### src/rtl/contador_regressivo_pkg.sv
// Shared types and step constants for the board's up and down counters.
package contador_pkg;

  typedef enum logic [1:0] {
    IDLE    = 2'd0,
    RUN     = 2'd1,
    PAUSED  = 2'd2,
    EXPIRED = 2'd3
  } state_t;

  localparam int INCR_1 = 1;
  localparam int INCR_3 = 3;

endpackage

### src/rtl/contador_regressivo_if.sv
// Control/status bundle of the down-counting timer; clk_2 and reset stay outside.
interface contador_regressivo_if #(
  parameter int NBITS_COUNT = 4
);
  import contador_pkg::*;

  logic                   load;
  logic [NBITS_COUNT-1:0] load_val;
  logic                   start;
  logic                   pause;
  logic                   stop;
  logic                   step_3;
  logic                   auto_reload;
  logic                   ack;
  logic [NBITS_COUNT-1:0] count;
  logic                   busy;
  logic                   done;
  logic                   expired;
  state_t                 dbg_state;

  // Commands are levels sampled on every rising clk_2 edge; no ready/valid
  // handshake: a command takes effect only in the states that accept it.
  modport master (
    output load, load_val, start, pause, stop, step_3, auto_reload, ack,
    input  count, busy, done, expired, dbg_state
  );

  modport slave (
    input  load, load_val, start, pause, stop, step_3, auto_reload, ack,
    output count, busy, done, expired, dbg_state
  );

endinterface

### src/rtl/contador_regressivo.sv
// Programmable down-counting timer with floor at zero, expiry pulse/flag
// and optional auto-reload for periodic operation.
module contador_regressivo #(
  parameter int NBITS_COUNT = 4,
  parameter int INCR_1      = contador_pkg::INCR_1,
  parameter int INCR_3      = contador_pkg::INCR_3
) (
  input  logic                  clk_2,
  input  logic                  reset,
  contador_regressivo_if.slave  bus
);
  import contador_pkg::*;

  state_t                 state_q, state_d;
  logic [NBITS_COUNT-1:0] count_q, count_d;
  logic [NBITS_COUNT-1:0] reload_q, reload_d;
  logic                   done_q, done_d;
  logic [NBITS_COUNT-1:0] step;

  always_ff @(posedge clk_2 or negedge reset) begin
    if (!reset) begin
      state_q  <= IDLE;
      count_q  <= '0;
      reload_q <= '0;
      done_q   <= 1'b0;
    end else begin
      state_q  <= state_d;
      count_q  <= count_d;
      reload_q <= reload_d;
      done_q   <= done_d;
    end
  end

  always_comb begin
    state_d  = state_q;
    count_d  = count_q;
    reload_d = reload_q;
    done_d   = 1'b0;
    step     = bus.step_3 ? NBITS_COUNT'(INCR_3) : NBITS_COUNT'(INCR_1);

    case (state_q)
      IDLE: begin
        if (bus.load) begin
          count_d  = bus.load_val;
          reload_d = bus.load_val;
        end else if (bus.start && (count_q != '0)) begin
          state_d = RUN;
        end
      end

      RUN: begin
        if (bus.stop) begin
          state_d = IDLE;
        end else if (bus.pause) begin
          state_d = PAUSED;
        end else if (count_q > step) begin
          count_d = count_q - step;
        end else begin
          // Terminal edge: the comparison above keeps the subtraction from wrapping.
          done_d = 1'b1;
          if (bus.auto_reload && (reload_q != '0)) begin
            count_d = reload_q;
          end else begin
            count_d = '0;
            state_d = EXPIRED;
          end
        end
      end

      PAUSED: begin
        if (bus.stop) begin
          state_d = IDLE;
        end else if (!bus.pause) begin
          state_d = RUN;
        end
      end

      EXPIRED: begin
        count_d = '0;
        if (bus.load) begin
          state_d  = IDLE;
          count_d  = bus.load_val;
          reload_d = bus.load_val;
        end else if (bus.ack) begin
          state_d = IDLE;
        end
      end

      default: state_d = IDLE;
    endcase
  end

  assign bus.count     = count_q;
  assign bus.done      = done_q;
  assign bus.expired   = (state_q == EXPIRED);
  assign bus.busy      = (state_q == RUN) || (state_q == PAUSED);
  assign bus.dbg_state = state_q;

endmodule

### src/flat_wrapper.sv
// flat-port wrapper written by rule: the top's interface ports become plain ports
module contador_regressivo_flat import contador_pkg::*;
#(
  parameter int NBITS_COUNT = 4,
  parameter int INCR_1      = contador_pkg::INCR_1,
  parameter int INCR_3      = contador_pkg::INCR_3
)
  (clk_2, reset, bus_load, bus_load_val, bus_start, bus_pause, bus_stop, bus_step_3, bus_auto_reload, bus_ack, bus_count, bus_busy, bus_done, bus_expired, bus_dbg_state);
  contador_regressivo_if #(.NBITS_COUNT(NBITS_COUNT)) bus_i ();
  input  logic clk_2;
  input  logic reset;
  input wire logic [$bits(bus_i.load)-1:0] bus_load;
  input wire logic [$bits(bus_i.load_val)-1:0] bus_load_val;
  input wire logic [$bits(bus_i.start)-1:0] bus_start;
  input wire logic [$bits(bus_i.pause)-1:0] bus_pause;
  input wire logic [$bits(bus_i.stop)-1:0] bus_stop;
  input wire logic [$bits(bus_i.step_3)-1:0] bus_step_3;
  input wire logic [$bits(bus_i.auto_reload)-1:0] bus_auto_reload;
  input wire logic [$bits(bus_i.ack)-1:0] bus_ack;
  output wire logic [$bits(bus_i.count)-1:0] bus_count;
  output wire logic [$bits(bus_i.busy)-1:0] bus_busy;
  output wire logic [$bits(bus_i.done)-1:0] bus_done;
  output wire logic [$bits(bus_i.expired)-1:0] bus_expired;
  output wire logic [$bits(bus_i.dbg_state)-1:0] bus_dbg_state;
  assign bus_i.load = bus_load;
  assign bus_i.load_val = bus_load_val;
  assign bus_i.start = bus_start;
  assign bus_i.pause = bus_pause;
  assign bus_i.stop = bus_stop;
  assign bus_i.step_3 = bus_step_3;
  assign bus_i.auto_reload = bus_auto_reload;
  assign bus_i.ack = bus_ack;
  assign bus_count = bus_i.count;
  assign bus_busy = bus_i.busy;
  assign bus_done = bus_i.done;
  assign bus_expired = bus_i.expired;
  assign bus_dbg_state = bus_i.dbg_state;
  contador_regressivo #(.NBITS_COUNT(NBITS_COUNT), .INCR_1(INCR_1), .INCR_3(INCR_3)) u_core (.clk_2(clk_2), .reset(reset), .bus(bus_i));
endmodule
### config.mk
export PLATFORM = ihp-sg13g2
export DESIGN_NAME = contador_regressivo_flat
export DESIGN_NICKNAME = d
export VERILOG_FILES = /design/src/rtl/contador_regressivo_pkg.sv /design/src/rtl/contador_regressivo_if.sv /design/src/rtl/contador_regressivo.sv /design/src/flat_wrapper.sv
export SDC_FILE = /design/constraint.sdc
export NUM_CORES = 1
export LEC_CHECK = 0
export BUFFER_PORTS_ARGS = -buffer_cell sg13g2_buf_2
export CORE_AREA = 18 18 81 84
export CTS_BUF_LIST = sg13g2_buf_8
export DETAILED_ROUTE_END_ITERATION = 8
export DIE_AREA = 0 0 99 102
export MAX_ROUTING_LAYER = Metal4
export PLACE_DENSITY = 0.57
export SLEW_MARGIN = 10
export SYNTH_ARGS = -nofsm -noshare
export SYNTH_HDL_FRONTEND = slang
export SYNTH_SLANG_ARGS = --single-unit
### constraint.sdc
create_clock -name clk_2 -period 1.8 [get_ports clk_2]
set_clock_uncertainty 0.1 [all_clocks]
set_input_delay 0.09 -clock clk_2 [delete_from_list [all_inputs] [get_ports clk_2]]
set_output_delay 0.09 -clock clk_2 [all_outputs]
set_load 0.01 [all_outputs]
==> results of run 1 <==
## cell type report
| class | instances | share of cell area, % |
|---|---|---|
| Multi-Input combinational cell | 79 | 46.99 |
| Sequential cell | 11 | 32.46 |
| Timing Repair Buffer | 26 | 13.66 |
| Clock buffer | 3 | 4.262 |
| Inverter | 7 | 2.295 |
| Clock inverter | 1 | 0.3279 |
## routing by layer
metal	vias to the layer above	GRT usage, %
Metal1	409	-
Metal5	-	-
Metal4	0	0
Metal3	0	7.209
Metal2	342	10.86
## power by group
group	switching (uW)	internal, uW
sequential	61.3	461
clock	60.1	124
combinational	212	181
## cells in the mapped netlist
cell type | instances | area share (%)
or4_1 | 2 | 2.0
mux2_1 | 3 | 3.8
a221oi_1 | 2 | 2.0
nor2b_1 | 4 | 2.5
a21oi_1 | 9 | 5.7
buf_4 | 1 | 1.0
buf_2 | 2 | 1.3
and2_1 | 8 | 5.1
nand3_1 | 5 | 3.2
nand2b_1 | 8 | 5.1
and4_1 | 1 | 1.0
xor2_1 | 2 | 2.0
nand2_1 | 8 | 4.0
nor4_1 | 2 | 1.5
buf_16 | 1 | 3.2
nor2b_2 | 1 | 0.89
inv_1 | 7 | 2.7
nor2_1 | 6 | 3.0
or2_1 | 2 | 1.3
a21o_1 | 3 | 2.7
a22oi_1 | 2 | 1.5
nand4_1 | 1 | 0.76
dfrbpq_1 | 11 | 38
o21ai_1 | 9 | 5.7
nor3_1 | 1 | 0.63
## critical path, cell delays in order (launching register included)
cell and delay, ps:
dfrbpq_1 220, nor2b_2 130, a22oi_1 290, mux2_1 230, o21ai_1 40
## metrics by stage
step	power, uW	hold slack [ps]
2_1_floorplan	815.7	87.01
3_3_place_gp	921.1	182.6
3_5_place_dp	918.2	184.0
4_1_cts	1107	69.69
5_1_grt	1186	84.29
6_report	1100	65.97
## sequential cells by signal, indices dropped and copies added (netlist names)
signal                cells
u_core.bus.done           1
u_core.reload_q           4
u_core.bus.dbg_state      2
u_core.bus.count          4
## cells by family after synthesis
logic type,share of synthesized area (%)
xor gates and xnor gates,2.023
buffers and inverters,8.091
and+or+nand+nor,30.98
AOI/OAI and AO/OA,17.57
muxes,3.793
DFF,37.55
## worst max-delay path by stage
stage,start,end,slack (ps),cells past startpoint
2_1_floorplan,u_core.bus.dbg_state[0]$_DFFE_PN0P_,u_core.reload_q[0]$_DFFE_PN0P_,760,5
3_3_place_gp,u_core.bus.dbg_state[0]$_DFFE_PN0P_,u_core.bus.count[1]$_DFFE_PN0P_,660,4
3_5_place_dp,u_core.bus.dbg_state[0]$_DFFE_PN0P_,u_core.bus.count[1]$_DFFE_PN0P_,660,4
4_1_cts,u_core.bus.dbg_state[0]$_DFFE_PN0P_,u_core.bus.count[1]$_DFFE_PN0P_,650,4
5_1_grt,u_core.bus.dbg_state[0]$_DFFE_PN0P_,u_core.bus.count[1]$_DFFE_PN0P_,550,4
6_report,u_core.bus.dbg_state[0]$_DFFE_PN0P_,u_core.bus.count[1]$_DFFE_PN0P_,650,4
## cells in the final DEF (no fill, tap or decap)
master and instances:
buf_2 21, dfrbpq_1 11, o21ai_1 9, a21oi_1 9, and2_1 8, nand2b_1 8
inv_1 8, nand2_1 8, nor2_1 6, nand3_1 5, buf_1 5, nor2b_1 4
mux2_1 3, a21o_1 3, buf_8 3, xor2_1 2, or2_1 2, nor4_1 2
or4_1 2, a221oi_1 2, a22oi_1 2, nor2b_2 1, nor3_1 1, nand4_1 1
and4_1 1
==> flow_metrics.py, run 1 <==
metrics = {
    "sta": {
        "fmax_mhz": 873.1,
        "drv_slew": 0,
        "period_share_pct": 63.63,
        "rsz0062_at_grt": "false",
        "drv_fanout": 0,
        "fin_setup_tns_ps": 0,
        "max-slew-margin-rel_pct": 86.48,
        "setup_viol_count_final": 0,
        "worstMarginPinSlew_ps": 338.9,
        "hold_violations": 0,
        "layout_setup_ws_ps": 654.7,
        "finalWorstPathRequiredPeriod_ps": 1145,
    },
    "worst_setup_path": {
        "r2r_cells": 4,
        "start_kind": "flop",
        "critPathRequiredTime_ps": 1690,
        "worstPathArrival_ps": 1040,
        "crit_path_max_fanout": 8,
        "endpoint_kind": "flop",
        "crit_type": "flop to flop",
        "reg2reg_from": "u_core.bus.dbg_state[0]$_DFFE_PN0P_",
        "rrSetupSlack_ps": 650,
        "worstReg2RegEnd": "u_core.bus.count[1]$_DFFE_PN0P_",
    },
    "min_path": {
        "min_to": "u_core.reload_q[2]$_DFFE_PN0P_",
        "hold_start": "bus_load_val[2]",
        "holdPathStages": 3,
        "hp-class": "input port to flop",
    },
    "layout": {
        "fin_cells": 127,
        "finish.instance_area_um2": 1660,
        "fin_util_pct": 41.40,
        "diodes": 0,
        "multi_input_area_um2": 780.2,
        "area_growth_syn_to_layout_pct": 15.68,
        "nets": 141,
        "drive_above_1_share_pct": 19.69,
        "regArea_um2": 538.9,
        "fill_cells": 265,
    },
    "clock_tree": {
        "cts_setup_buffers": 0,
        "clock_path_buffers": 2,
        "cts.sinks": 11,
        "htree_levels": 1,
        "cts_buffers": 3,
        "cts_resized": 0,
        "path_clk_slew_ps": 30,
        "clock-root-buffer": "buf_8",
        "clk_latency_ps": 120,
        "cts_hold_buf": 0,
        "tritoncts": "built",
    },
    "status": {
        "status": "finished, final reports clean",
    },
    "synth": {
        "synthesis.instances": 101,
        "syn_nets": 114,
        "ys_ff_latch": 11,
        "synth_area_um2": 1435,
        "ys_types": 25,
        "yosys_warnings": 1,
        "synth.avg_cell_area_um2": 14.21,
        "synth-seq-area-share_pct": 37.55,
    },
    "grt": {
        "antenna_found_initial": 0,
        "grt_max_degree": 9,
        "grt.total_usage_pct": 6.120,
        "gr-total-overflow": 0,
        "grt_pass1_vias": 796,
        "grt_pass1_wl_um": 4881,
    },
    "drt": {
        "wl_per_cell_um": 22.69,
        "num_vias": 751,
        "ant_nets": 0,
        "routed-wl-metal3_um": 1278,
        "wl_metal4_um": 0,
        "highest_layer": "Metal3",
        "drt-initial-drc-count": 44,
        "drt-metal2-wl_um": 1602,
        "vias_per_cell": 5.913,
        "routed_wl_um": 2881,
        "firstDrtPassIters": 2,
        "drc": 0,
    },
    "placement": {
        "gp_congestion": 0.5753,
        "place_ws_ps": 663.0,
        "hpwl_um": 2373,
        "portBuffers": 21,
        "dpl_cell_area_um2": 1584,
        "place_inst": 123,
    },
    "die": {
        "die_y_um": 102,
        "core_area_um2": 4010,
        "io_pins": 22,
        "rows": 17,
        "start_util_pct": 35.79,
        "die_x_um": 99,
        "dieArea_um2": 10100,
        "nWellTaps": 0,
    },
    "run": {
        "max_cap_viol_count": 0,
    },
    "pwr": {
        "ir_worst_vdd_mv": 3.957,
        "p_leak_uw": 0.1532,
        "p_per_area_nw_per_um2": 662.6,
    },
}
Note: power is estimated with default switching activity, not from simulation.
==> run 2, diff against run 1 <==
==> constraint.sdc (replaced) <==
create_clock -name clk_2 -period 1.1 [get_ports clk_2]
set_clock_uncertainty 0.1 [all_clocks]
set_input_delay 0.055 -clock clk_2 [delete_from_list [all_inputs] [get_ports clk_2]]
set_output_delay 0.055 -clock clk_2 [all_outputs]
set_load 0.01 [all_outputs]
==> run 2 against run 1 <==
Net effect:
- non-clock buffer count increased by 6
- count of clock-buffer cells in the layout unchanged
- sequential power increased by 66%
- first-iteration DRC count increased by 82%
- routed wire length decreased by 1.8%
- clock power increased by 65%
- critical endpoint is now u_core.bus.count[2]$_DFFE_PN0P_
- largest cell class unchanged
- highest routed layer is now Metal4
==> flow_metrics.py, run 2 (same netlist as run 1, synthesis figures left out) <==
metrics = {
    "status": {
        "status": "finished, final reports clean",
    },
    "sta": {
        "worstMarginPinSlew_ps": 213.9,
        "drv_fanout": 0,
        "layout_setup_ws_ps": 69.59,
        "setup_viol_count_final": 0,
        "max-slew-margin-rel_pct": 91.47,
        "period_share_pct": 93.67,
        "finalWorstPathRequiredPeriod_ps": 1030,
        "drv_slew": 0,
        "holdWs_ps": 25.50,
        "hold_violations": 0,
        "fmax_mhz": 970.5,
        "rsz0062_at_grt": "true",
    },
    "placement": {
        "place_ws_ps": 71.54,
        "portBuffers": 21,
        "place_inst": 127,
        "gp_congestion": 0.5809,
        "dpl_cell_area_um2": 1615,
        "hpwl_um": 2325,
    },
    "drt": {
        "ant_nets": 0,
        "vias_per_cell": 5.684,
        "drt-initial-drc-count": 80,
        "num_vias": 756,
        "firstDrtPassIters": 4,
        "routed_wl_um": 2828,
        "drc": 0,
        "wl_per_cell_um": 21.26,
    },
    "clock_tree": {
        "path_clk_slew_ps": 30,
        "htree_levels": 1,
        "cts.sinks": 11,
        "tritoncts": "built",
        "clock-root-buffer": "buf_8",
        "cts_buffers": 3,
        "clk_latency_ps": 130,
        "clock_path_buffers": 2,
    },
    "layout": {
        "layout_commonest_cell": "buf_2",
        "fin_cells": 133,
        "regArea_um2": 540.7,
        "fill_cells": 256,
        "diodes": 0,
        "finish.instance_area_um2": 1707,
        "drive_above_1_share_pct": 20.30,
        "nets": 147,
        "layout_common_cells": "buf_2 (22), buf_1 (10), dfrbpq_1 (10)",
        "area_growth_syn_to_layout_pct": 18.96,
        "multi_input_area_um2": 780.2,
    },
    "pwr": {
        "total_power_uw": 1832,
        "ir_worst_vdd_mv": 4.667,
        "p_leak_uw": 0.1512,
        "p_per_area_nw_per_um2": 1073,
    },
    "die": {
        "die_y_um": 102,
        "core_area_um2": 4010,
        "start_util_pct": 35.79,
        "die_x_um": 99,
        "nWellTaps": 0,
        "dieArea_um2": 10100,
        "rows": 17,
        "io_pins": 22,
    },
    "grt": {
        "gr-total-overflow": 0,
        "grt_pass1_wl_um": 4723,
        "grt.total_usage_pct": 5.832,
        "antenna_found_initial": 0,
        "metal2_usage_pct": 10.39,
        "metal3_usage_pct": 6.838,
        "grt_pass1_vias": 777,
        "top_usage_layer": "Metal2",
        "grtUsagemetal4_pct": 0,
        "grt_max_degree": 9,
    },
    "worst_setup_path": {
        "rrSetupSlack_ps": 70,
        "crit_path_max_fanout": 8,
        "cpMaxStageDelayCell": "dfrbpq_1",
        "worstPathArrival_ps": 930,
        "worstPathCellList": "buf_1 > nand2b_1 > nor3_1 > a221oi_1 > a21oi_1",
        "worst-path-buf-inv": 1,
        "worst_path_dominant_cell_family": "simple AND/OR/NAND/NOR gates",
        "start_kind": "flop",
        "endpoint_kind": "flop",
        "critPathRequiredTime_ps": 1000,
        "cpPeakStageDelay_ps": 230,
        "crit_type": "flop to flop",
    },
    "min_path": {
        "hp-class": "input port to flop",
    },
    "run": {
        "max_cap_viol_count": 0,
    },
}
run 2: area by class of cell:
type,count,area share [%]
multi-input combinational,79,45.70
clock buffer,3,4.145
sequential,11,31.67
clock inverter,1,0.3188
inverter,7,2.232
timing repair buffer,32,15.94
run 2: repair_timing:
action / CTS / global route
gates resized for setup: 0 / 1
endpoints found under the setup margin: 0 / 3
setup buffers: 0 / 2
hold buffers: 0 / 0
run 2: metal layers:
metal,vias up,wire (um)
Metal1,423,-
Metal2,326,1571
Metal3,7,1226
Metal4,0,30
Metal5,-,0
run 2: final timing paths:
kind / start / end / cells past startpoint
worst max-delay path: u_core.bus.dbg_state[1]$_DFFE_PN0P_ / u_core.bus.count[2]$_DFFE_PN0P_ / 5
worst min-delay path: bus_load_val[2] / u_core.reload_q[2]$_DFFE_PN0P_ / 3
worst max register to register: u_core.bus.dbg_state[1]$_DFFE_PN0P_ / u_core.bus.count[2]$_DFFE_PN0P_ / 5
worst min register to register: u_core.reload_q[2]$_DFFE_PN0P_ / u_core.reload_q[2]$_DFFE_PN0P_ / 2
max in group asynchronous: reset / u_core.bus.dbg_state[1]$_DFFE_PN0P_ / 2
min in group asynchronous: reset / u_core.reload_q[1]$_DFFE_PN0P_ / 1
run 2: tightest hold or removal path: cells and delay by family:
family / cells / cell delay, ps
buffers and inverters: 2 / 100
AO/OA/AOI/OAI: 1 / 60
run 2: through the flow:
stage / util, % / TNS (ps)
floorplan: - / 0
global placement: 40.27 / 0
detailed placement: 40.27 / 0
CTS: 42.17 / 0
global route: 42.58 / -21.92
finish: 42.58 / 0
run 2: power by group:
group          internal (uW)  switching [uW]
Combinational            316             343
Sequential               757             111
Clock                    204             102
Total                   1280             556
==> run 3, diff against run 2 <==
--- a/config.mk
+++ b/config.mk
@@ -7,7 +7,7 @@
 export LEC_CHECK = 0
 export BUFFER_PORTS_ARGS = -buffer_cell sg13g2_buf_2
 export CORE_AREA = 18 18 81 84
-export CTS_BUF_LIST = sg13g2_buf_8
+export CTS_BUF_LIST = sg13g2_buf_4
 export DETAILED_ROUTE_END_ITERATION = 8
 export DIE_AREA = 0 0 99 102
 export MAX_ROUTING_LAYER = Metal4
==> run 3 against run 2 <==
Net effect:
- non-clock buffer count rose by 2
- sequential share of layout area down 0.53 points
- total power down 6.2%
- global-route usage barely moved
- final cell count rose by 1.5%
- critical endpoint unchanged
- worst setup slack better by 17 ps
- sequential power hardly changed
- first-iteration DRC count rose by 20%
- combinational power is essentially flat
- maximum frequency up 1.7%
- count of clock-buffer cells in the layout did not move
- highest routed layer unchanged
- routed wire length fell by 0.85%
==> flow_metrics.py, run 3 (same netlist as run 1, synthesis figures left out) <==
metrics = {
    "clock_tree": {
        "clock-root-buffer": "buf_4",
        "clock_path_buffers": 2,
        "cts.sinks": 11,
        "cts_buffers": 3,
        "path_clk_slew_ps": 40,
        "clk_latency_ps": 170,
        "tritoncts": "built",
        "htree_levels": 1,
        "cts_setup_buffers": 0,
    },
    "drt": {
        "wl_metal4_um": 46,
        "drt-initial-drc-count": 96,
        "firstDrtPassIters": 4,
        "drc": 0,
        "routed_wl_um": 2804,
        "num_vias": 771,
        "vias_per_cell": 5.711,
        "drt-metal2-wl_um": 1548,
        "routed-wl-metal3_um": 1210,
        "wl_per_cell_um": 20.77,
        "ant_nets": 0,
    },
    "pwr": {
        "p_per_area_nw_per_um2": 989.5,
        "ir_worst_vdd_mv": 7.269,
        "p_leak_uw": 0.1512,
    },
    "worst_setup_path": {
        "worstPathArrival_ps": 960,
        "reg2reg_from": "u_core.bus.dbg_state[1]$_DFFE_PN0P_",
        "critPathRequiredTime_ps": 1040,
        "start_kind": "flop",
        "crit_type": "flop to flop",
        "endpoint_kind": "flop",
        "crit_path_max_fanout": 8,
        "setup.worst_path.start": "u_core.bus.dbg_state[1]$_DFFE_PN0P_",
        "rrSetupSlack_ps": 90,
    },
    "min_path": {
        "hp-class": "input port to asynchronous set/reset pin",
    },
    "die": {
        "die_x_um": 99,
        "die_y_um": 102,
        "nWellTaps": 0,
        "dieArea_um2": 10100,
        "io_pins": 22,
        "start_util_pct": 35.79,
        "core_area_um2": 4010,
        "rows": 17,
    },
    "grt": {
        "grt_max_degree": 9,
        "gr-total-overflow": 0,
        "grt_pass1_vias": 794,
        "grt.total_usage_pct": 5.817,
        "antenna_found_initial": 0,
        "grt_pass1_wl_um": 4744,
    },
    "layout": {
        "drive_above_1_share_pct": 20.74,
        "layout_commonest_cell": "buf_2",
        "finish.instance_area_um2": 1736,
        "fin_util_pct": 43.30,
        "area_growth_syn_to_layout_pct": 20.99,
        "diodes": 0,
        "nets": 149,
        "layout_common_cells": "buf_2 (22), dfrbpq_1 (10), o21ai_1 (9), a21oi_1 (9)",
        "fin_cells": 135,
    },
    "sta": {
        "rsz0062_at_grt": "false",
        "period_share_pct": 92.09,
        "fmax_mhz": 987.2,
        "fin_setup_tns_ps": 0,
        "drv_slew": 0,
        "setup_viol_count_final": 0,
        "worstMarginPinSlew_ps": 220.6,
        "finalWorstPathRequiredPeriod_ps": 1013,
        "max-slew-margin-rel_pct": 91.20,
        "drv_fanout": 0,
        "hold_violations": 0,
    },
    "placement": {
        "dpl_cell_area_um2": 1615,
        "gp_congestion": 0.5809,
        "portBuffers": 21,
        "hpwl_um": 2325,
        "place_inst": 127,
    },
    "status": {
        "status": "finished, final reports clean",
    },
    "run": {
        "max_cap_viol_count": 0,
    },
}
## run 3: cell count changes in the layout (fill, tap and decap cells not counted)
cell           change
dlygate4sd3_1      +4
nand2b_2           +1
nand2b_1           -1
buf_1              -2
buf_4              +3
buf_8              -3
## run 3: worst paths after layout
| path | to | cells past startpoint |
|---|---|---|
| min in group clk_2 | u_core.bus.dbg_state[1]$_DFFE_PN0P_ | 3 |
| worst max-delay path | u_core.bus.count[2]$_DFFE_PN0P_ | 5 |
| worst max register to register | u_core.bus.count[2]$_DFFE_PN0P_ | 5 |
| max in group asynchronous | u_core.bus.dbg_state[1]$_DFFE_PN0P_ | 2 |
| worst min register to register | u_core.reload_q[3]$_DFFE_PN0P_ | 2 |
| worst min-delay path | u_core.reload_q[1]$_DFFE_PN0P_ | 1 |
## run 3: repair_timing
action | CTS | global route
resized for setup | 0 | 2
hold buffers | 4 | 0
setup endpoints to repair | 0 | 3
endpoints found under the hold margin | 4 | 0
## run 3: area by class of cell
| type | instances | area, um2 |
|---|---|---|
| clock buffer | 3 | 43.55 |
| clock inverter | 1 | 5.443 |
| fill | 249 | 2273 |
| inverter | 7 | 38.10 |
| multi-input combinational | 79 | 785.6 |
| sequential | 11 | 540.7 |
| timing repair buffer | 34 | 323.0 |
## run 3: per-layer routing
metal	vias to the layer above	part of all wire, %	global-route usage (%)
Metal1	426	-	-
Metal2	331	55	10.44
Metal3	14	43	6.763
Metal4	0	1.6	0
Metal5	-	0	-
## run 3: worst max-delay path: stages, from the launching register on
cell      delay [ps]
dfrbpq_1         240
buf_1            110
nand2b_2         130
nor3_1           110
a221oi_1         100
a21oi_1           90
## run 3: power by group
group	switching, uW	internal (uW)
registers	111	755
clock network	88.9	103
logic	341	319
total	541	1180
## run 3: through the flow
stage	setup WS (ps)	power [uW]	hold slack, ps
after global placement	40.71	1524	153.5
after CTS	55.54	1718	0.6482
final	87.05	1718	4.359
after detailed placement	71.54	1516	158.3
after floorplan	57.90	1335	52.01
after global routing	9.417	1856	4.242
